This run uses the ASAP7 PDK with modified .lib files. The gates' delay, capacitance and power values were changed, so the results differ from those of the original ASAP7. The other PDK files (.lef, .gds, wire RC) are unchanged.

`src/rtl/mem_access_stage.sv`:
```
// mem_access_stage: MEM stage of the 5-stage MIPS pipeline.
// It captures one execute result and performs the LW/SW access over a req/ack data bus.
// If the bus does not ack within TIMEOUT cycles, the stage returns a bus error.
// Optional macro MEM_ALIGN_CHECK_EN: when defined, a misaligned LW/SW returns a bus error
// without issuing a request.
module mem_access_stage #(
    parameter int DATA_W  = 32,
    parameter int ADDR_W  = 32,
    parameter int TIMEOUT = 15
) (
    input  logic              clk,
    input  logic              rst,
    input  logic              done_in,
    output logic              ready_out,
    input  logic [DATA_W-1:0] alu_result,
    input  logic [DATA_W-1:0] store_data,
    input  logic [1:0]        mem_op,
    input  logic [4:0]        reg_dest,
    output logic              dmem_req,
    output logic              dmem_we,
    output logic [ADDR_W-1:0] dmem_addr,
    output logic [DATA_W-1:0] dmem_wdata,
    input  logic              dmem_ack,
    input  logic [DATA_W-1:0] dmem_rdata,
    output logic [DATA_W-1:0] lData,
    output logic [DATA_W-1:0] result_fromALU,
    output logic [1:0]        mem_op_out,
    output logic [4:0]        reg_dest_out,
    output logic              done_out,
    output logic              bus_err
);

    localparam logic [1:0] OP_LW = 2'b01;
    localparam logic [1:0] OP_SW = 2'b10;

    typedef enum logic {S_IDLE, S_ACCESS} state_t;

    state_t            state_q;
    logic [7:0]        timer_q;
    logic              req_q, we_q, done_q, err_q;
    logic [ADDR_W-1:0] addr_q;
    logic [DATA_W-1:0] wdata_q, ldata_q, alu_q;
    logic [1:0]        op_q;
    logic [4:0]        rd_q;

    logic is_mem_d;
    logic misalign_d;

    // Decode the incoming op; reserved encoding 11 behaves like NONE.
    always_comb begin
        is_mem_d = (mem_op == OP_LW) || (mem_op == OP_SW);
`ifdef MEM_ALIGN_CHECK_EN
        misalign_d = (alu_result[1:0] != 2'b00);
`else
        misalign_d = 1'b0;
`endif
    end

    // Stage FSM: capture in IDLE, hold the bus request in ACCESS until ack or timeout.
    always_ff @(posedge clk) begin
        if (rst) begin
            state_q <= S_IDLE;
            timer_q <= '0;
            req_q   <= 1'b0;
            we_q    <= 1'b0;
            addr_q  <= '0;
            wdata_q <= '0;
            ldata_q <= '0;
            alu_q   <= '0;
            op_q    <= '0;
            rd_q    <= '0;
            done_q  <= 1'b0;
            err_q   <= 1'b0;
        end else begin
            done_q <= 1'b0;
            err_q  <= 1'b0;
            case (state_q)
                S_IDLE: begin
                    if (done_in) begin
                        alu_q <= alu_result;
                        op_q  <= mem_op;
                        rd_q  <= reg_dest;
                        if (is_mem_d && misalign_d) begin
                            done_q  <= 1'b1;
                            err_q   <= 1'b1;
                            ldata_q <= '0;
                        end else if (is_mem_d) begin
                            state_q <= S_ACCESS;
                            req_q   <= 1'b1;
                            we_q    <= (mem_op == OP_SW);
                            addr_q  <= ADDR_W'(alu_result);
                            wdata_q <= store_data;
                            timer_q <= '0;
                        end else begin
                            done_q <= 1'b1;
                        end
                    end
                end
                S_ACCESS: begin
                    // Ack takes priority over a timeout that expires in the same cycle.
                    if (dmem_ack) begin
                        if (!we_q) ldata_q <= dmem_rdata;
                        req_q   <= 1'b0;
                        we_q    <= 1'b0;
                        done_q  <= 1'b1;
                        state_q <= S_IDLE;
                    end else if (timer_q == 8'(TIMEOUT - 1)) begin
                        req_q   <= 1'b0;
                        we_q    <= 1'b0;
                        done_q  <= 1'b1;
                        err_q   <= 1'b1;
                        ldata_q <= '0;
                        state_q <= S_IDLE;
                    end else begin
                        timer_q <= timer_q + 8'd1;
                    end
                end
                default: state_q <= S_IDLE;
            endcase
        end
    end

    assign ready_out      = (state_q == S_IDLE);
    assign dmem_req       = req_q;
    assign dmem_we        = we_q;
    assign dmem_addr      = addr_q;
    assign dmem_wdata     = wdata_q;
    assign lData          = ldata_q;
    assign result_fromALU = alu_q;
    assign mem_op_out     = op_q;
    assign reg_dest_out   = rd_q;
    assign done_out       = done_q;
    assign bus_err        = err_q;

endmodule

```
`config.mk`:
```
export PLATFORM = asap7
export DESIGN_NAME = mem_access_stage
export DESIGN_NICKNAME = d
export VERILOG_FILES = /design/src/rtl/mem_access_stage.sv
export SDC_FILE = /design/constraint.sdc
export NUM_CORES = 1
export LEC_CHECK = 0
export BUFFER_PORTS_ARGS = -buffer_cell BUFx2_ASAP7_75t_R
export CAP_MARGIN = 30
export CORE_UTILIZATION = 57
export CORNER = WC
export CTS_CLUSTER_DIAMETER = 40
export DETAILED_ROUTE_END_ITERATION = 7
export GPL_ROUTABILITY_DRIVEN = 0
export PLACE_DENSITY_LB_ADDON = 0.25
export SLEW_MARGIN = 20
export SYNTH_ARGS = -nofsm -noshare
export SYNTH_HDL_FRONTEND = slang
export SYNTH_SLANG_ARGS = --single-unit
export WC_NLDM_LIB_FILES = /design/modified/asap7sc7p5t_AO_RVT_SS_nldm_211120.lib /design/modified/asap7sc7p5t_INVBUF_RVT_SS_nldm_220122.lib /design/modified/asap7sc7p5t_OA_RVT_SS_nldm_211120.lib /design/modified/asap7sc7p5t_SIMPLE_RVT_SS_nldm_211120.lib /design/modified/asap7sc7p5t_SEQ_RVT_SS_nldm_220123.lib
```
`constraint.sdc`:
```
# times in ps, capacitances in fF
create_clock -name clk -period 1240 [get_ports clk]
set_clock_uncertainty 10 [all_clocks]
set_input_delay 62 -clock clk [delete_from_list [all_inputs] [get_ports clk]]
set_output_delay 62 -clock clk [all_outputs]
set_load 2 [all_outputs]
```
`asap7_excerpts/config.mk`:
```
# Some lines of asap7/config.mk
# A value set with ?= is a default, which the design's own settings replace.
export DONT_USE_CELLS          = *x1p*_ASAP7* *xp*_ASAP7*
export DONT_USE_CELLS          += SDF* ICG*
export IO_PLACER_H             ?= M4
export IO_PLACER_V             ?= M5
export PLACE_DENSITY ?= 0.60
export MIN_ROUTING_LAYER       ?= M2
export MIN_CLK_ROUTING_LAYER   ?= M4
export MAX_ROUTING_LAYER       ?= M7
```
`asap7_excerpts/tech.lef`:
```
# Some lines of asap7/lef/asap7_tech_1x_201209.lef
LAYER M1
  TYPE ROUTING ;
  DIRECTION VERTICAL ;
  PITCH 0.036 ;
  WIDTH 0.018 ;
END M1
LAYER M2
  TYPE ROUTING ;
  DIRECTION HORIZONTAL ;
  WIDTH 0.018 ;
  PITCH 0.045 0.036 ;
END M2
LAYER M3
  TYPE ROUTING ;
  DIRECTION VERTICAL ;
  PITCH 0.036 ;
  WIDTH 0.018 ;
END M3
LAYER M4
  TYPE ROUTING ;
  DIRECTION HORIZONTAL ;
  PITCH 0.048 ;
  WIDTH 0.024 ;
END M4
LAYER M5
  TYPE ROUTING ;
  DIRECTION VERTICAL ;
  PITCH 0.048 ;
  WIDTH 0.024 ;
END M5
LAYER M6
  TYPE ROUTING ;
  DIRECTION HORIZONTAL ;
  PITCH 0.064 ;
  WIDTH 0.032 ;
END M6
LAYER M7
  TYPE ROUTING ;
  DIRECTION VERTICAL ;
  PITCH 0.064 ;
  WIDTH 0.032 ;
  TYPE ROUTING ;
  DIRECTION VERTICAL ;
END M7
# Some lines of asap7/lef/asap7sc7p5t_28_R_1x_220121a.lef
SITE asap7sc7p5t
  CLASS CORE ;
  SIZE 0.054 BY 0.270 ;
END asap7sc7p5t
```
`asap7_excerpts/setRC.tcl`:
```
# Some lines of asap7/setRC.tcl
# Resistance in kohm and capacitance in fF, per um of wire. Final timing uses extracted values instead.
set_layer_rc -layer M2 -resistance 4.62311E-02 -capacitance 1.84542E-01
set_layer_rc -layer M3 -resistance 3.63251E-02 -capacitance 1.53955E-01
set_layer_rc -layer M4 -resistance 2.03083E-02 -capacitance 1.89434E-01
set_layer_rc -layer M5 -resistance 1.93005E-02 -capacitance 1.71593E-01
set_layer_rc -layer M6 -resistance 1.18619E-02 -capacitance 1.76146E-01
set_layer_rc -layer M7 -resistance 1.25311E-02 -capacitance 1.47030E-01
set_wire_rc -signal -resistance 3.23151E-02 -capacitance 1.73323E-01
set_wire_rc -clock -resistance 5.13971E-02 -capacitance 1.44549E-01
```
`asap7_excerpts/modified/cells.lib`:
```
/* Modified .lib (not the original ASAP7 values) */
/* An excerpt, not the whole library; the values are the modified ones that the flow read. It holds,
   for a selection of cell families, the type with the most instances after synthesis (run 1). It
   also covers part of the worst setup path after layout (run 1). Some of that path's arcs have
   their delay table, with only the index points near the path's slews and loads. The other tables
   are samples, cut to their first index points. All files have the units and conditions of the
   first. Other cells, attributes and tables are omitted. */
/* /design/modified/asap7sc7p5t_AO_RVT_SS_nldm_211120.lib (modified) */
library (asap7sc7p5t_AO_RVT_SS_nldm_211120) {
  delay_model : table_lookup;
  capacitive_load_unit (1,ff);
  leakage_power_unit : "1pW";
  time_unit : "1ps";
  voltage_unit : "1V";
  nom_voltage : 0.63;
  lu_table_template (delay_template_7x7_x1) {
    variable_1 : input_net_transition;
    variable_2 : total_output_net_capacitance;
  }
  cell (AO21x1_ASAP7_75t_R) {
    area : 0.08748;
    leakage_power () {
      value : 3095.41;
    }
    pin (Y) {
      direction : output;
      function : "(A1 * A2) + (B)";
      timing () {
        related_pin : "A1";
        timing_sense : positive_unate;
        timing_type : combinational;
        cell_rise (delay_template_7x7_x1) {
          index_1 ("5, 10");
          index_2 ("0.72, 1.44");
          values ( \
            "31.8895, 38.6754", \
            "33.5214, 40.3113" \
          );
        }
      }
    }
    pin (A1) {
      direction : input;
      capacitance : 0.39617;
    }
    pin (A2) {
      direction : input;
      capacitance : 0.406754;
    }
    pin (B) {
      direction : input;
      capacitance : 0.407439;
    }
  }
}
/* /design/modified/asap7sc7p5t_INVBUF_RVT_SS_nldm_220122.lib (modified) */
library (asap7sc7p5t_INVBUF_RVT_SS_nldm_211120) {
  lu_table_template (delay_template_7x7_x1) {
    variable_1 : input_net_transition;
    variable_2 : total_output_net_capacitance;
  }
  power_lut_template (power_template_7x7_x1) {
    variable_1 : input_transition_time;
    variable_2 : total_output_net_capacitance;
  }
  cell (BUFx2_ASAP7_75t_R) {
    area : 0.0729;
    leakage_power () {
      value : 3262.61;
    }
    pin (Y) {
      direction : output;
      function : "A";
      internal_power () {
        related_pin : "A";
        rise_power (power_template_7x7_x1) {
          index_1 ("5, 10");
          index_2 ("1.44, 2.88");
          values ( \
            "0.0807911, 0.0844709", \
            "0.0796742, 0.0832307" \
          );
        }
      }
    }
    pin (A) {
      direction : input;
      capacitance : 0.41533;
    }
  }
  cell (BUFx3_ASAP7_75t_R) {
    area : 0.08748;
    pin (Y) {
      direction : output;
      function : "A";
      timing () {
        related_pin : "A";
        timing_sense : positive_unate;
        timing_type : combinational;
        cell_fall (delay_template_7x7_x1) {
          index_1 ("10, 20, 40");
          index_2 ("11.52, 23.04, 46.08");
          values ( \
            "73.1764, 103.67, 163.824", \
            "79.1011, 109.618, 169.749", \
            "90.2812, 120.581, 180.705" \
          );
        }
      }
    }
    pin (A) {
      direction : input;
      capacitance : 0.48192;
    }
  }
  cell (INVx1_ASAP7_75t_R) {
    area : 0.04374;
    leakage_power () {
      value : 1046.59;
    }
    pin (Y) {
      direction : output;
      function : "!A";
      timing () {
        related_pin : "A";
        timing_sense : negative_unate;
        timing_type : combinational;
        cell_rise (delay_template_7x7_x1) {
          index_1 ("5, 10, 20");
          index_2 ("0.72, 1.44");
          values ( \
            "14.1092, 20.7651", \
            "16.6218, 23.3236", \
            "21.5982, 28.4409" \
          );
        }
      }
    }
    pin (A) {
      direction : input;
      capacitance : 0.457225;
    }
  }
}
/* /design/modified/asap7sc7p5t_OA_RVT_SS_nldm_211120.lib (modified) */
library (asap7sc7p5t_OA_RVT_SS_nldm_211120) {
  lu_table_template (delay_template_7x7_x1) {
    variable_1 : input_net_transition;
    variable_2 : total_output_net_capacitance;
  }
  power_lut_template (power_template_7x7_x1) {
    variable_1 : input_transition_time;
    variable_2 : total_output_net_capacitance;
  }
  cell (OA211x2_ASAP7_75t_R) {
    area : 0.11664;
    leakage_power () {
      value : 3052.82;
    }
    pin (Y) {
      direction : output;
      function : "(A1 * B * C) + (A2 * B * C)";
      timing () {
        related_pin : "A2";
        timing_sense : positive_unate;
        timing_type : combinational;
        cell_rise (delay_template_7x7_x1) {
          index_1 ("80, 160, 320");
          index_2 ("1.44, 2.88, 5.76");
          values ( \
            "62.4211, 69.4793, 81.17", \
            "77.3782, 84.586, 96.5565", \
            "97.3734, 105.266, 117.523" \
          );
        }
      }
      internal_power () {
        related_pin : "C";
        when : "(!A1 * A2 * B)";
        rise_power (power_template_7x7_x1) {
          index_1 ("5, 10, 20");
          index_2 ("1.44, 2.88");
          values ( \
            "0.0865224, 0.0887898", \
            "0.0861156, 0.0883896", \
            "0.0853992, 0.0878538" \
          );
        }
      }
    }
    pin (A1) {
      direction : input;
      capacitance : 0.352964;
    }
    pin (A2) {
      direction : input;
      capacitance : 0.375494;
    }
    pin (B) {
      direction : input;
      capacitance : 0.284655;
    }
    pin (C) {
      direction : input;
      capacitance : 0.292622;
    }
  }
}
/* /design/modified/asap7sc7p5t_SIMPLE_RVT_SS_nldm_211120.lib (modified) */
library (asap7sc7p5t_SIMPLE_RVT_SS_nldm_211120) {
  lu_table_template (delay_template_7x7_x1) {
    variable_1 : input_net_transition;
    variable_2 : total_output_net_capacitance;
  }
  cell (AND2x2_ASAP7_75t_R) {
    area : 0.08748;
    leakage_power () {
      value : 3252.18;
    }
    pin (Y) {
      direction : output;
      function : "(A * B)";
      timing () {
        related_pin : "A";
        timing_sense : positive_unate;
        timing_type : combinational;
        cell_fall (delay_template_7x7_x1) {
          index_1 ("80, 160, 320");
          index_2 ("1.44, 2.88, 5.76");
          values ( \
            "76.7607, 83.7664, 95.3569", \
            "99.7585, 107.449, 119.672", \
            "130.822, 139.48, 152.841" \
          );
        }
      }
    }
    pin (A) {
      direction : input;
      capacitance : 0.416171;
    }
    pin (B) {
      direction : input;
      capacitance : 0.456061;
    }
  }
  cell (NAND2x1_ASAP7_75t_R) {
    area : 0.08748;
    leakage_power () {
      value : 1325.87;
    }
    pin (Y) {
      direction : output;
      function : "(!A) + (!B)";
    }
    pin (A) {
      direction : input;
      capacitance : 0.675176;
    }
    pin (B) {
      direction : input;
      capacitance : 0.674844;
    }
  }
  cell (NAND2x2_ASAP7_75t_R) {
    area : 0.1458;
    pin (Y) {
      direction : output;
      function : "(!A) + (!B)";
      timing () {
        related_pin : "A";
        timing_sense : negative_unate;
        timing_type : combinational;
        cell_rise (delay_template_7x7_x1) {
          index_1 ("20, 40, 80");
          index_2 ("2.88, 5.76, 11.52");
          values ( \
            "42.9026, 59.06, 91.241", \
            "55.7786, 72.3024, 104.316", \
            "75.2574, 96.5439, 129.834" \
          );
        }
      }
    }
    pin (A) {
      direction : input;
      capacitance : 1.30759;
    }
    pin (B) {
      direction : input;
      capacitance : 1.39499;
    }
  }
  cell (NOR2x1_ASAP7_75t_R) {
    area : 0.08748;
    leakage_power () {
      value : 3408.38;
    }
    pin (Y) {
      direction : output;
      function : "(!A * !B)";
      timing () {
        related_pin : "A";
        timing_sense : negative_unate;
        timing_type : combinational;
        cell_rise (delay_template_7x7_x1) {
          index_1 ("5, 10");
          index_2 ("0.72, 1.44");
          values ( \
            "19.1042, 25.4749", \
            "21.3402, 27.7581" \
          );
        }
      }
    }
    pin (A) {
      direction : input;
      capacitance : 0.73336;
    }
    pin (B) {
      direction : input;
      capacitance : 0.74541;
    }
  }
  cell (OR2x2_ASAP7_75t_R) {
    area : 0.08748;
    leakage_power () {
      value : 2643.55;
    }
    pin (Y) {
      direction : output;
      function : "(A) + (B)";
      timing () {
        related_pin : "A";
        timing_sense : positive_unate;
        timing_type : combinational;
        cell_rise (delay_template_7x7_x1) {
          index_1 ("5, 10");
          index_2 ("1.44, 2.88");
          values ( \
            "41.0823, 49.4388", \
            "44.0479, 52.3965" \
          );
        }
      }
    }
    pin (A) {
      direction : input;
      capacitance : 0.473034;
    }
    pin (B) {
      direction : input;
      capacitance : 0.486821;
    }
  }
  cell (XOR2x2_ASAP7_75t_R) {
    area : 0.16038;
    leakage_power () {
      value : 6286.82;
    }
    pin (Y) {
      direction : output;
      function : "(A * !B) + (!A * B)";
      timing () {
        related_pin : "A";
        timing_sense : positive_unate;
        timing_type : combinational;
        when : "!B";
        cell_rise (delay_template_7x7_x1) {
          index_1 ("5, 10");
          index_2 ("1.44, 2.88, 5.76");
          values ( \
            "35.6363, 42.2231, 53.5721", \
            "37.2076, 43.7803, 55.1213" \
          );
        }
      }
    }
    pin (A) {
      direction : input;
      capacitance : 0.915035;
    }
    pin (B) {
      direction : input;
      capacitance : 0.973248;
    }
  }
}
/* /design/modified/asap7sc7p5t_SEQ_RVT_SS_nldm_220123.lib (modified) */
library (asap7sc7p5t_SEQ_RVT_SS_nldm_220123) {
  lu_table_template (delay_template_7x7) {
    variable_1 : input_net_transition;
    variable_2 : total_output_net_capacitance;
  }
  power_lut_template (passive_power_template_7x1) {
    variable_1 : input_transition_time;
  }
  cell (DFFHQNx1_ASAP7_75t_R) {
    area : 0.2916;
    leakage_power () {
      value : 7115.02;
    }
    pin (QN) {
      direction : output;
      function : "IQN";
      timing () {
        related_pin : "CLK";
        timing_sense : non_unate;
        timing_type : rising_edge;
        cell_fall (delay_template_7x7) {
          index_1 ("20, 40");
          index_2 ("0.72, 1.44");
          values ( \
            "106.356, 118.231", \
            "116.125, 127.994" \
          );
        }
      }
    }
    pin (CLK) {
      direction : input;
      capacitance : 0.433239;
      internal_power () {
        when : "(!D * !QN)";
        fall_power (passive_power_template_7x1) {
          index_1 ("5, 10, 20");
          values ( \
            "0.424224, 0.422247, 0.418396" \
          );
        }
      }
    }
    pin (D) {
      direction : input;
      capacitance : 0.508984;
    }
    ff (IQN,IQNN) {
      clocked_on : "CLK";
      next_state : "!D";
    }
  }
}
```
# results with the modified .lib
==> Use of the excerpt's cells after synthesis (run 1) <==
{ "synth_cells_by_type": {"columns": ["lib_cell", "n", "area_um2"], "rows": [
  ["BUFx2", 157, 11.445],
  ["DFFHQNx1", 148, 43.157],
  ["OA211x2", 136, 15.863],
  ["INVx1", 114, 4.986],
  ["AO21x1", 71, 6.211],
  ["OR2x2", 42, 3.674],
  ["NAND2x1", 10, 0.875],
  ["AND2x2", 5, 0.437],
  ["NOR2x1", 4, 0.350],
  ["BUFx3", 3, 0.262],
  ["XOR2x2", 2, 0.321],
  ["NAND2x2", 1, 0.146],
  ["types not in the excerpt (19)", 163, 19.770],
  ["all cells", 856, 107.498]
]} }

==> Slew, load and delay along the final worst setup path (run 1) <==
Extracted parasitics: loads include the wires, and delays are computed at the effective capacitance, not at the whole load.
{ "layout_path_start": {"path_kind": "flip-flop to flip-flop", "launch_clock_arrival_ps": 198.1} }
{ "layout_arcs": {"columns": ["lib_cell", "pins", "edges", "input_wire_delay_ps", "input_slew_ps", "load_fF", "cell_delay_ps", "t_out_ps"], "rows": [
  ["DFFHQNx1", "CLK -> QN", "rise -> fall", 0.0, 39.5, 0.54, 113.0, 311.0],
  ["BUFx3", "A -> Y", "fall -> fall", 0.0, 39.5, 18.65, 105.8, 416.9],
  ["AND2x2", "A -> Y", "fall -> fall", 0.5, 119.6, 2.23, 92.1, 509.5],
  ["NAND2x2", "A -> Y", "fall -> rise", 0.1, 32.6, 7.22, 75.3, 584.9],
  ["BUFx6f", "A -> Y", "rise -> rise", 0.5, 125.0, 8.21, 89.7, 675.2],
  ["BUFx3", "A -> Y", "rise -> rise", 2.2, 49.1, 18.65, 116.8, 794.2],
  ["OA211x2", "A2 -> Y", "rise -> rise", 7.5, 162.6, 0.70, 74.0, 875.7],
  ["BUFx2", "A -> Y", "rise -> rise", 0.1, 23.6, 1.07, 47.9, 923.7]
]} }
{ "layout_capture": {"arrival_time_ps": 923.8, "required_ps": 1394.0, "path_slack_ps": 470.2} }

# results with the modified .lib
==> results of run 1 <==
[placed cells by master (no fill, tap or decap)]
master                    instances
NAND2x1_ASAP7_75t_R              10
OA211x2_ASAP7_75t_R             136
AND5x1_ASAP7_75t_R                2
AND4x1_ASAP7_75t_R                2
BUFx3_ASAP7_75t_R                 6
AND2x2_ASAP7_75t_R                5
BUFx10_ASAP7_75t_R               16
INVx1_ASAP7_75t_R               113
INVx6_ASAP7_75t_R                31
INVx3_ASAP7_75t_R                 1
OR5x2_ASAP7_75t_R                 1
INVx4_ASAP7_75t_R                 4
DFFHQNx1_ASAP7_75t_R            148
AO221x1_ASAP7_75t_R               1
OR5x1_ASAP7_75t_R                 1
BUFx16f_ASAP7_75t_R               2
NAND2x2_ASAP7_75t_R               1
BUFx6f_ASAP7_75t_R                6
INVx8_ASAP7_75t_R                 2
BUFx4_ASAP7_75t_R                 1
OR4x1_ASAP7_75t_R                 1
AND3x1_ASAP7_75t_R                5
AO21x1_ASAP7_75t_R               71
OA21x2_ASAP7_75t_R               34
INVx5_ASAP7_75t_R                 5
NOR2x1_ASAP7_75t_R                4
AO22x1_ASAP7_75t_R               32
BUFx2_ASAP7_75t_R               539
OR2x2_ASAP7_75t_R                42
XOR2x2_ASAP7_75t_R                2
OAI21x1_ASAP7_75t_R               2
OR4x2_ASAP7_75t_R                 1
CKINVDCx5p33_ASAP7_75t_R          2
AOI21x1_ASAP7_75t_R               3
NOR3x1_ASAP7_75t_R                2
OR3x1_ASAP7_75t_R                 3
[critical path, cell delays in order, from the launching register on]
cell,delay (ps)
DFFHQNx1_ASAP7_75t_R,113
BUFx3_ASAP7_75t_R,106
AND2x2_ASAP7_75t_R,92
NAND2x2_ASAP7_75t_R,75
BUFx6f_ASAP7_75t_R,90
BUFx3_ASAP7_75t_R,117
OA211x2_ASAP7_75t_R,74
BUFx2_ASAP7_75t_R,48
[registers in the layout (all words and copies together) (netlist names)]
register        flops
result_fromALU     32
timer_q             8
dmem_req            1
state_q             1
lData              32
mem_op_out          2
dmem_wdata         32
dmem_addr          32
reg_dest_out        5
dmem_we             1
bus_err             1
done_out            1
[metal layers]
| layer | GRT usage (%) | vias up |
|---|---|---|
| M7 | 0 | - |
| M6 | 0 | 0 |
| M5 | 4.398 | 2 |
| M4 | 5.301 | 165 |
| M3 | 23.72 | 642 |
| M2 | 23.78 | 4536 |
| M1 | - | 3448 |
[repair_timing]
item,in CTS,in global routing
hold buffers,209,84
setup buffers,0,0
hold endpoints to repair,142,46
[logic make-up after synthesis]
family                    count (synthesis)  share of synthesized area [%]
AOI/OAI and AO/OA                       279                          28.35
buffers and inverters                   347                          24.32
xor gates and xnor gates                  2                         0.2984
and+or+nand+nor                          80                          6.890
DFF                                     148                          40.15
[stage by stage]
step                      cell area (um^2)  setup slack [ps]
after global routing                 139.4             442.6
final                                139.4             470.2
after floorplan                      107.5             631.9
after CTS                            132.3             477.4
after detailed placement             111.8             492.0
after global placement               111.6             446.5
[worst max path at each step]
stage	start	to	slack, ps	cells after the start
3_5_place_dp	state_q$_SDFF_PP0_	dmem_we$_SDFFE_PP0P_	492	7
2_1_floorplan	state_q$_SDFF_PP0_	dmem_wdata[19]$_SDFFE_PP0P_	632	7
6_report	state_q$_SDFF_PP0_	dmem_wdata[11]$_SDFFE_PP0P_	470	7
5_1_grt	state_q$_SDFF_PP0_	dmem_wdata[11]$_SDFFE_PP0P_	443	7
4_1_cts	state_q$_SDFF_PP0_	dmem_we$_SDFFE_PP0P_	477	7
3_3_place_gp	state_q$_SDFF_PP0_	dmem_we$_SDFFE_PP0P_	446	6
[final cells by class]
cell class | instances | area (um^2) | share of cell area (%)
inverter | 144 | 8.529 | 6.119
sequential | 148 | 43.16 | 30.96
tap | 100 | 2.916 | 2.092
timing repair buffer | 553 | 41.33 | 29.65
clock inverter | 14 | 1.895 | 1.360
multi-input combinational | 361 | 38.20 | 27.40
clock buffer | 17 | 3.368 | 2.416
[power by group]
part	internal (mW)	switching, mW	total [mW]
sequential	0.115	0.00312	0.119
combinational	0.0239	0.0283	0.0546
clock	0.0307	0.0444	0.0753
==> out/results.ini, run 1 <==
[logic_synthesis]
postSynthNetCount = 963
yosysSeqAreaShare_pct = 40.15
synth.top_cell.area_share_pct = 40.15
synth.avg_cell_area_um2 = 0.1256
ys_async_sr_fraction_pct = 0
yosys_warnings = 1
postSynth.topFlopCell = DFFHQNx1_ASAP7_75t_R
yosys-top-cells-count = BUFx2_ASAP7_75t_R, DFFHQNx1_ASAP7_75t_R, OA211x2_ASAP7_75t_R
synth_most_common_cell = BUFx2_ASAP7_75t_R
syn-cell-area_um2 = 107.5
synthDistinctLibCells = 31
ys_seq_elements = 148
synth_top_cell_by_area = DFFHQNx1_ASAP7_75t_R
syn_inst = 856
synth.area.top_cells = DFFHQNx1_ASAP7_75t_R, OA211x2_ASAP7_75t_R, BUFx2_ASAP7_75t_R

[detailed_routing]
wl_m3_um = 1247
drt_pre_antenna_iters = 4
drt-m2-wl_um = 844
dr_total_vias = 8793
drt-vias-per-instance = 6.577
drc = 0
wirelength_um = 2540
drt-initial-drc-count = 179
detailroute.wirelength.m4_um = 307
antenna_violating_nets_post_route = 0
routed_wire_per_std_cell_um = 1.900

[timing]
finalSetupViolCount = 0
worst-slew-pin-transition_ps = 239.1
layout_worst_path_cycle_share_pct = 62.08
fin_tns_setup_ps = 0
final_critical_path_time_including_i_o_delays_and_setup_ps = 769.8
fin_hold_ws_ps = 9.850
report.final.slew_viol_count = 0
max_freq_mhz = 1299
report.final.hold_viol_count = 0
rsz0062_at_grt = false
max-slew-margin-rel_pct = 25.29

[die]
floorplan.die_area_um2 = 247.5
design.portCount = 247
die_width_um = 15.73
floorplan.core_area_um2 = 184.4
floorplan.initialDensity_pct = 58.28
fp-row-count = 50
die_h_um = 15.73

[worst_setup_path]
reg2reg_from = state_q$_SDFF_PP0_
crit-reg2reg-capture = dmem_wdata[11]$_SDFFE_PP0P_
critPathLaunchType = flop
rrSetupSlack_ps = 470
critPathMaxFanout = 37
timing_worst_setup_path_type = flop to flop
reg2reg_depth = 7
arrival_time_reported_for_the_critical_path_endpoint_ps = 924
critical_path.endpoint_type = flop
worstPathRequired_ps = 1394

[status]
status = finished, final reports clean

[layout]
final_layout_size_suffix_gt1_share_pct = 67.66
final.fill_count = 864
layout.cells.non_filler = 1337
nNetsFinal = 1332
finalCoreUtilization_pct = 75.58
antenna_cells_inserted = 0
synthToLayoutAreaGrowth_pct = 29.68

[placement]
place_inst = 1009
port-buffer-count = 246
dp.final_hpwl_um = 1476

[pwr]
power.density_cell_area_nw_per_um2 = 1785
power.total_uw = 248.9
peak_ir_drop_on_the_vdd_network_v = 0.0008852
cellLeakagePower_nw = 3463

[clock_tree]
clock_latency_ps = 198
cts_tree = done
postCtsResizedCells = 0
cts.path.max_buffers = 2
clkSlewWorstSetupHoldPaths_ps = 40
ctsHtreeMaxLevel = 4
clkSinkCount = 148
clock_tree.root_cell = BUFx4_ASAP7_75t_R
numCtsBuffers = 17

[worst_hold_path]
holdPathEnd = result_fromALU[31]$_SDFFE_PP0P_
worstHoldPathCells = 4
min-delay-start = alu_result[31]
hp-class = input pin to flop

[global_routing]
vias_in_the_first_global_route = 7933
global_route.usage.total_pct = 11.69
globalRoute.totalOverflow = 0
grt_first_pass_wirelength_um = 3762
grt_max_degree = 105

[flow_run]
cap_viol_max_count = 0

No activity file was read; power rests on OpenSTA's default activity.
==> inputs of run 2 (changes only) <==
--- a/config.mk
+++ b/config.mk
@@ -7,7 +7,7 @@
 export LEC_CHECK = 0
 export BUFFER_PORTS_ARGS = -buffer_cell BUFx2_ASAP7_75t_R
 export CAP_MARGIN = 30
-export CORE_UTILIZATION = 57
+export CORE_UTILIZATION = 48
 export CORNER = WC
 export CTS_CLUSTER_DIAMETER = 40
 export DETAILED_ROUTE_END_ITERATION = 7
==> constraint.sdc (replaced) <==
# times in ps, capacitances in fF
create_clock -name clk -period 685 [get_ports clk]
set_clock_uncertainty 10 [all_clocks]
set_input_delay 34.25 -clock clk [delete_from_list [all_inputs] [get_ports clk]]
set_output_delay 34.25 -clock clk [all_outputs]
set_load 2 [all_outputs]
# results with the modified .lib
==> run 2 against run 1 <==
Against the previous run: sequential power is 81% higher; final cell count is 2.7% higher; clock power is 82% higher; setup slack worse by 450 ps; final area is 0.94% higher; via count is 0.22% higher; largest cell class unchanged.
==> out/results.ini, run 2 (synthesis results as in run 1) <==
[worst_setup_path]
crit-reg2reg-capture = dmem_wdata[6]$_SDFFE_PP0P_
worst_path_largest_cell_delay_ps = 187
timing_worst_setup_path_type = flop to flop
reg2reg_depth = 5
worstPathCellList = AND2x2, NAND2x2, BUFx3, OA211x2, BUFx2
critPathMaxFanout = 32
critPathLaunchType = flop
reg2reg_from = state_q$_SDFF_PP0_
critical_path.endpoint_type = flop
critical_path.endpoint = dmem_wdata[6]$_SDFFE_PP0P_
crit_path_top_delay_cell = DFFHQNx2_ASAP7_75t_R
crit_path_start = state_q$_SDFF_PP0_
worstPathRequired_ps = 838
rrSetupSlack_ps = 19
arrival_time_reported_for_the_critical_path_endpoint_ps = 820

[layout]
synthToLayoutAreaGrowth_pct = 30.90
finalCoreUtilization_pct = 63.58
final.fill_count = 1179
layout.cells.most_common_list = BUFx2_ASAP7_75t_R, DFFHQNx1_ASAP7_75t_R, OA211x2_ASAP7_75t_R
nNetsFinal = 1357
antenna_cells_inserted = 0
mostFrequentLayoutCell = BUFx2_ASAP7_75t_R
final_layout_size_suffix_gt1_share_pct = 68.41

[detailed_routing]
drt-initial-drc-count = 235
wirelength_um = 2533
drt-vias-per-instance = 6.418
drt_pre_antenna_iters = 4
drc = 0
routed_wire_per_std_cell_um = 1.845
dr_total_vias = 8812
antenna_violating_nets_post_route = 0

[global_routing]
globalRoute.totalOverflow = 0
grt_max_degree = 79
grt_first_pass_wirelength_um = 3770
global_route.usage.total_pct = 10.11
vias_in_the_first_global_route = 7990

[clock_tree]
clkSlewWorstSetupHoldPaths_ps = 39
postCtsResizedCells = 0
clock_tree.root_cell = BUFx4_ASAP7_75t_R
cts_tree = done
cts.path.max_buffers = 2
ctsHtreeMaxLevel = 4
clock_latency_ps = 197
clkSinkCount = 148
numCtsBuffers = 17

[flow_run]
cap_viol_max_count = 0

[timing]
final_critical_path_setup_slack_ps = 18.61
report.final.hold_viol_count = 0
final_critical_path_time_including_i_o_delays_and_setup_ps = 666.4
layout_worst_path_cycle_share_pct = 97.28
report.final.slew_viol_count = 0
worst-slew-pin-transition_ps = 227.5
finalSetupViolCount = 0
fin_tns_setup_ps = 0
rsz0062_at_grt = false
max-slew-margin-rel_pct = 28.92
max_freq_mhz = 1501

[pwr]
cellLeakagePower_nw = 3535
power.density_cell_area_nw_per_um2 = 3190
power.total_uw = 448.9
peak_ir_drop_on_the_vdd_network_v = 0.001312

[placement]
pre_cts_ws_ps = 73.48
dp.final_hpwl_um = 1528
port-buffer-count = 246

[die]
floorplan.die_area_um2 = 287.8
die_width_um = 16.97
die_h_um = 16.97
floorplan.initialDensity_pct = 48.57
design.portCount = 247
floorplan.core_area_um2 = 221.3
fp-row-count = 55

[worst_hold_path]
hp-class = input pin to flop

[status]
status = finished, final reports clean

==> run 2: cell count changes in the layout (fill, tap and decap cells not counted), sizes merged <==
cell / change
BUF: +25
CKINVDC: -2
INV: +3
==> run 2: final cells by class <==
class | count | area, um^2 | share of cell area, %
clock buffer | 17 | 3.368 | 2.394
clock inverter | 15 | 1.545 | 1.098
inverter | 144 | 8.529 | 6.062
multi-input combinational | 361 | 38.20 | 27.15
sequential | 148 | 43.17 | 30.68
tap | 110 | 3.208 | 2.280
timing repair buffer | 578 | 42.69 | 30.34
==> run 2: worst min-delay path by stage <==
stage | from | to | slack (ps) | depth (start not counted)
2_1_floorplan | rst | done_out$_SDFF_PP0_ | 75 | 2
3_3_place_gp | mem_op[0] | mem_op_out[0]$_SDFFE_PP0P_ | 91 | 2
3_5_place_dp | mem_op[0] | mem_op_out[0]$_SDFFE_PP0P_ | 90 | 2
4_1_cts | dmem_rdata[21] | lData[21]$_SDFFE_PP0P_ | -104 | 3
5_1_grt | store_data[26] | dmem_wdata[26]$_SDFFE_PP0P_ | 0.4 | 5
6_report | mem_op[0] | dmem_we$_SDFFE_PP0P_ | 7 | 6
==> run 2: routing by layer <==
| metal | up-vias | routed length, um | part of all wire, % | GRT usage, % |
|---|---|---|---|---|
| M1 | 3499 | - | - | - |
| M2 | 4619 | 912 | 36 | 21.10 |
| M3 | 542 | 1233 | 49 | 20.25 |
| M4 | 152 | 272 | 11 | 4.909 |
| M5 | 0 | 115 | 4.5 | 3.291 |
| M6 | 0 | 0 | 0 | 0 |
| M7 | - | 0 | 0 | 0 |
==> run 2: repair_timing <==
action	in CTS	in global routing
setup buffers	0	0
hold buffers	215	99
hold endpoints to repair	142	37
==> run 2: power by group <==
| part | switching, mW | internal [mW] | total (mW) |
|---|---|---|---|
| clock network | 0.0816 | 0.0556 | 0.137 |
| logic | 0.0508 | 0.0437 | 0.0969 |
| registers | 0.00557 | 0.208 | 0.215 |
| total | 0.138 | 0.307 | 0.449 |
==> run 2: metrics by stage <==
stage / std cells / hold WS [ps] / cell area (um^2)
2_1_floorplan: 856 / 75.31 / 107.5
3_3_place_gp: 1027 / 90.88 / 112.9
3_5_place_dp: 1027 / 90.31 / 112.9
4_1_cts: 1274 / -104.4 / 133.5
5_1_grt: 1373 / 0.4347 / 140.7
6_report: 1373 / 6.950 / 140.7
==> run 2: critical path: cells and delay by family (launching register included) <==
kind / cells / cell delay (ps)
AO/OA/AOI/OAI: 1 / 75
buffers and inverters: 2 / 179
flip-flops: 1 / 187
AND/OR/NAND/NOR: 2 / 176
==> inputs of run 3 (changes only) <==
--- a/config.mk
+++ b/config.mk
@@ -12,6 +12,7 @@
 export CTS_CLUSTER_DIAMETER = 40
 export DETAILED_ROUTE_END_ITERATION = 7
 export GPL_ROUTABILITY_DRIVEN = 0
+export MAX_ROUTING_LAYER = M5
 export PLACE_DENSITY_LB_ADDON = 0.25
 export SLEW_MARGIN = 20
 export SYNTH_ARGS = -nofsm -noshare
==> constraint.sdc (replaced) <==
# times in ps, capacitances in fF
create_clock -name clk -period 685 [get_ports clk]
set_clock_uncertainty 10 [all_clocks]
set_input_delay 137 -clock clk [delete_from_list [all_inputs] [get_ports clk]]
set_output_delay 137 -clock clk [all_outputs]
set_load 2 [all_outputs]
# results with the modified .lib
==> run 3 against run 2 <==
Against the previous run: combinational power is 14% lower; global-route usage is 1.9 points higher; wire length is 12% lower; largest power group unchanged; total power is 1.0% lower; largest cell class unchanged; setup slack better by 11 ps; clock power is 7% higher; non-clock buffer count is 214 lower.
==> out/results.ini, run 3 (synthesis results as in run 1) <==
[worst_setup_path]
critical_path.endpoint_type = output pin
critPathMaxFanout = 33
arrival_time_reported_for_the_critical_path_endpoint_ps = 508
crit_path_start = state_q$_SDFF_PP0_
rrSetupSlack_ps = 68
reg2reg_from = timer_q[1]$_SDFFE_PP0P_
critical_path.endpoint = ready_out
critPathLaunchType = flop
reg2reg_depth = 4
timing_worst_setup_path_type = flop to output pin
crit-reg2reg-capture = lData[28]$_SDFFE_PP0P_
worstPathRequired_ps = 538

[layout]
nNetsFinal = 1143
final_cell_area_um2 = 127.5
synthToLayoutAreaGrowth_pct = 18.61
finalCoreUtilization_pct = 57.61
antenna_cells_inserted = 0
layout.cells.non_filler = 1159
layout.cells.most_common_list = BUFx2_ASAP7_75t_R, DFFHQNx1_ASAP7_75t_R, OA211x2_ASAP7_75t_R
final.fill_count = 1176
mostFrequentLayoutCell = BUFx2_ASAP7_75t_R
final_layout_size_suffix_gt1_share_pct = 61.96

[flow_run]
cap_viol_max_count = 0

[die]
fp-row-count = 55
floorplan.initialDensity_pct = 48.57
floorplan.die_area_um2 = 287.8
die_width_um = 16.97
design.portCount = 247
floorplan.core_area_um2 = 221.3
die_h_um = 16.97

[detailed_routing]
drt_pre_antenna_iters = 4
top_layer_used = M5
drc = 0
detailroute.wirelength.m4_um = 261
antenna_violating_nets_post_route = 0
routed_wire_per_std_cell_um = 1.921
wl_m3_um = 985
drt-initial-drc-count = 157
wirelength_um = 2226
drt-m2-wl_um = 860
dr_total_vias = 7625
drt-vias-per-instance = 6.579

[global_routing]
globalRoute.totalOverflow = 0
global_route.usage.total_pct = 12.04
vias_in_the_first_global_route = 7240
grt_first_pass_wirelength_um = 3462
grt_max_degree = 105

[clock_tree]
clock_latency_ps = 198
clkSinkCount = 148
cts.path.max_buffers = 2
clock_tree.root_cell = BUFx4_ASAP7_75t_R
clkSlewWorstSetupHoldPaths_ps = 41
ctsHtreeMaxLevel = 4
numCtsBuffers = 17
cts_tree = done

[timing]
report.final.hold_viol_count = 0
fin_tns_setup_ps = 0
rsz0062_at_grt = false
layout_worst_path_cycle_share_pct = 95.61
max-slew-margin-rel_pct = 34.24
final_critical_path_time_including_i_o_delays_and_setup_ps = 654.9
finalSetupViolCount = 0
max_freq_mhz = 1527
report.final.slew_viol_count = 0
worst-slew-pin-transition_ps = 210.4

[pwr]
power.density_cell_area_nw_per_um2 = 3485
cellLeakagePower_nw = 3097
peak_ir_drop_on_the_vdd_network_v = 0.001299

[status]
status = finished, final reports clean

[placement]
place_inst = 1026
dp.final_hpwl_um = 1463
port-buffer-count = 246
detailed_place.area_um2 = 112.8

[worst_hold_path]
hp-class = input pin to flop

run 3: final cells by class:
type	instances	area, um^2	share of cell area, %
timing repair buffer	364	27.76	21.77
multi-input combinational	361	38.20	29.96
clock inverter	15	3.266	2.561
tap	110	3.208	2.516
inverter	144	8.529	6.690
clock buffer	17	3.368	2.642
sequential	148	43.17	33.86
run 3: critical path: stages, from the launching register on:
cell and delay [ps]:
DFFHQNx2_ASAP7_75t_R 160, BUFx12f_ASAP7_75t_R 79, BUFx2_ASAP7_75t_R 68
run 3: how the worst min path moves through the flow:
stage                     startpoint                           to  slack (ps)  depth (start not counted)
2_1_floorplan  dmem_req$_SDFFE_PP0P_        dmem_req$_SDFFE_PP0P_         120                          2
3_3_place_gp   dmem_req$_SDFFE_PP0P_        dmem_req$_SDFFE_PP0P_         125                          2
3_5_place_dp   dmem_req$_SDFFE_PP0P_        dmem_req$_SDFFE_PP0P_         126                          2
4_1_cts                dmem_rdata[4]        lData[4]$_SDFFE_PP0P_        0.07                          3
5_1_grt               store_data[21]  dmem_wdata[21]$_SDFFE_PP0P_           7                          3
6_report                   mem_op[1]         dmem_we$_SDFFE_PP0P_          17                          3
run 3: metal layers:
layer	vias up	global-route usage (%)
M7	-	-
M4	147	4.249
M3	521	16.66
M1	3071	-
M2	3886	21.22
M6	0	-
M5	0	3.632
run 3: repair_timing:
| action | 4_1_cts | 5_1_grt |
|---|---|---|
| endpoints found under the hold margin | 98 | 3 |
| hold buffers | 95 | 3 |
| resized for setup | 2 | 1 |
| setup buffers | 0 | 1 |
| cloned | 0 | 0 |
| endpoints found under the setup margin | 1 | 1 |
run 3: where the power goes:
part           switching (mW)  total (mW)  internal, mW
logic                  0.0455      0.0830        0.0355
clock network          0.0882       0.147        0.0586
registers             0.00542       0.214         0.208
total                   0.139       0.444         0.302
run 3: metrics by stage:
step	worst slack (ps)	total power [mW]	hold slack (ps)
2_1_floorplan	76.91	0.2879	120.5
3_3_place_gp	89.03	0.2994	125.5
3_5_place_dp	80.84	0.2994	125.6
4_1_cts	2.330	0.4473	0.06684
5_1_grt	6.527	0.4601	6.876
6_report	30.07	0.4443	16.56
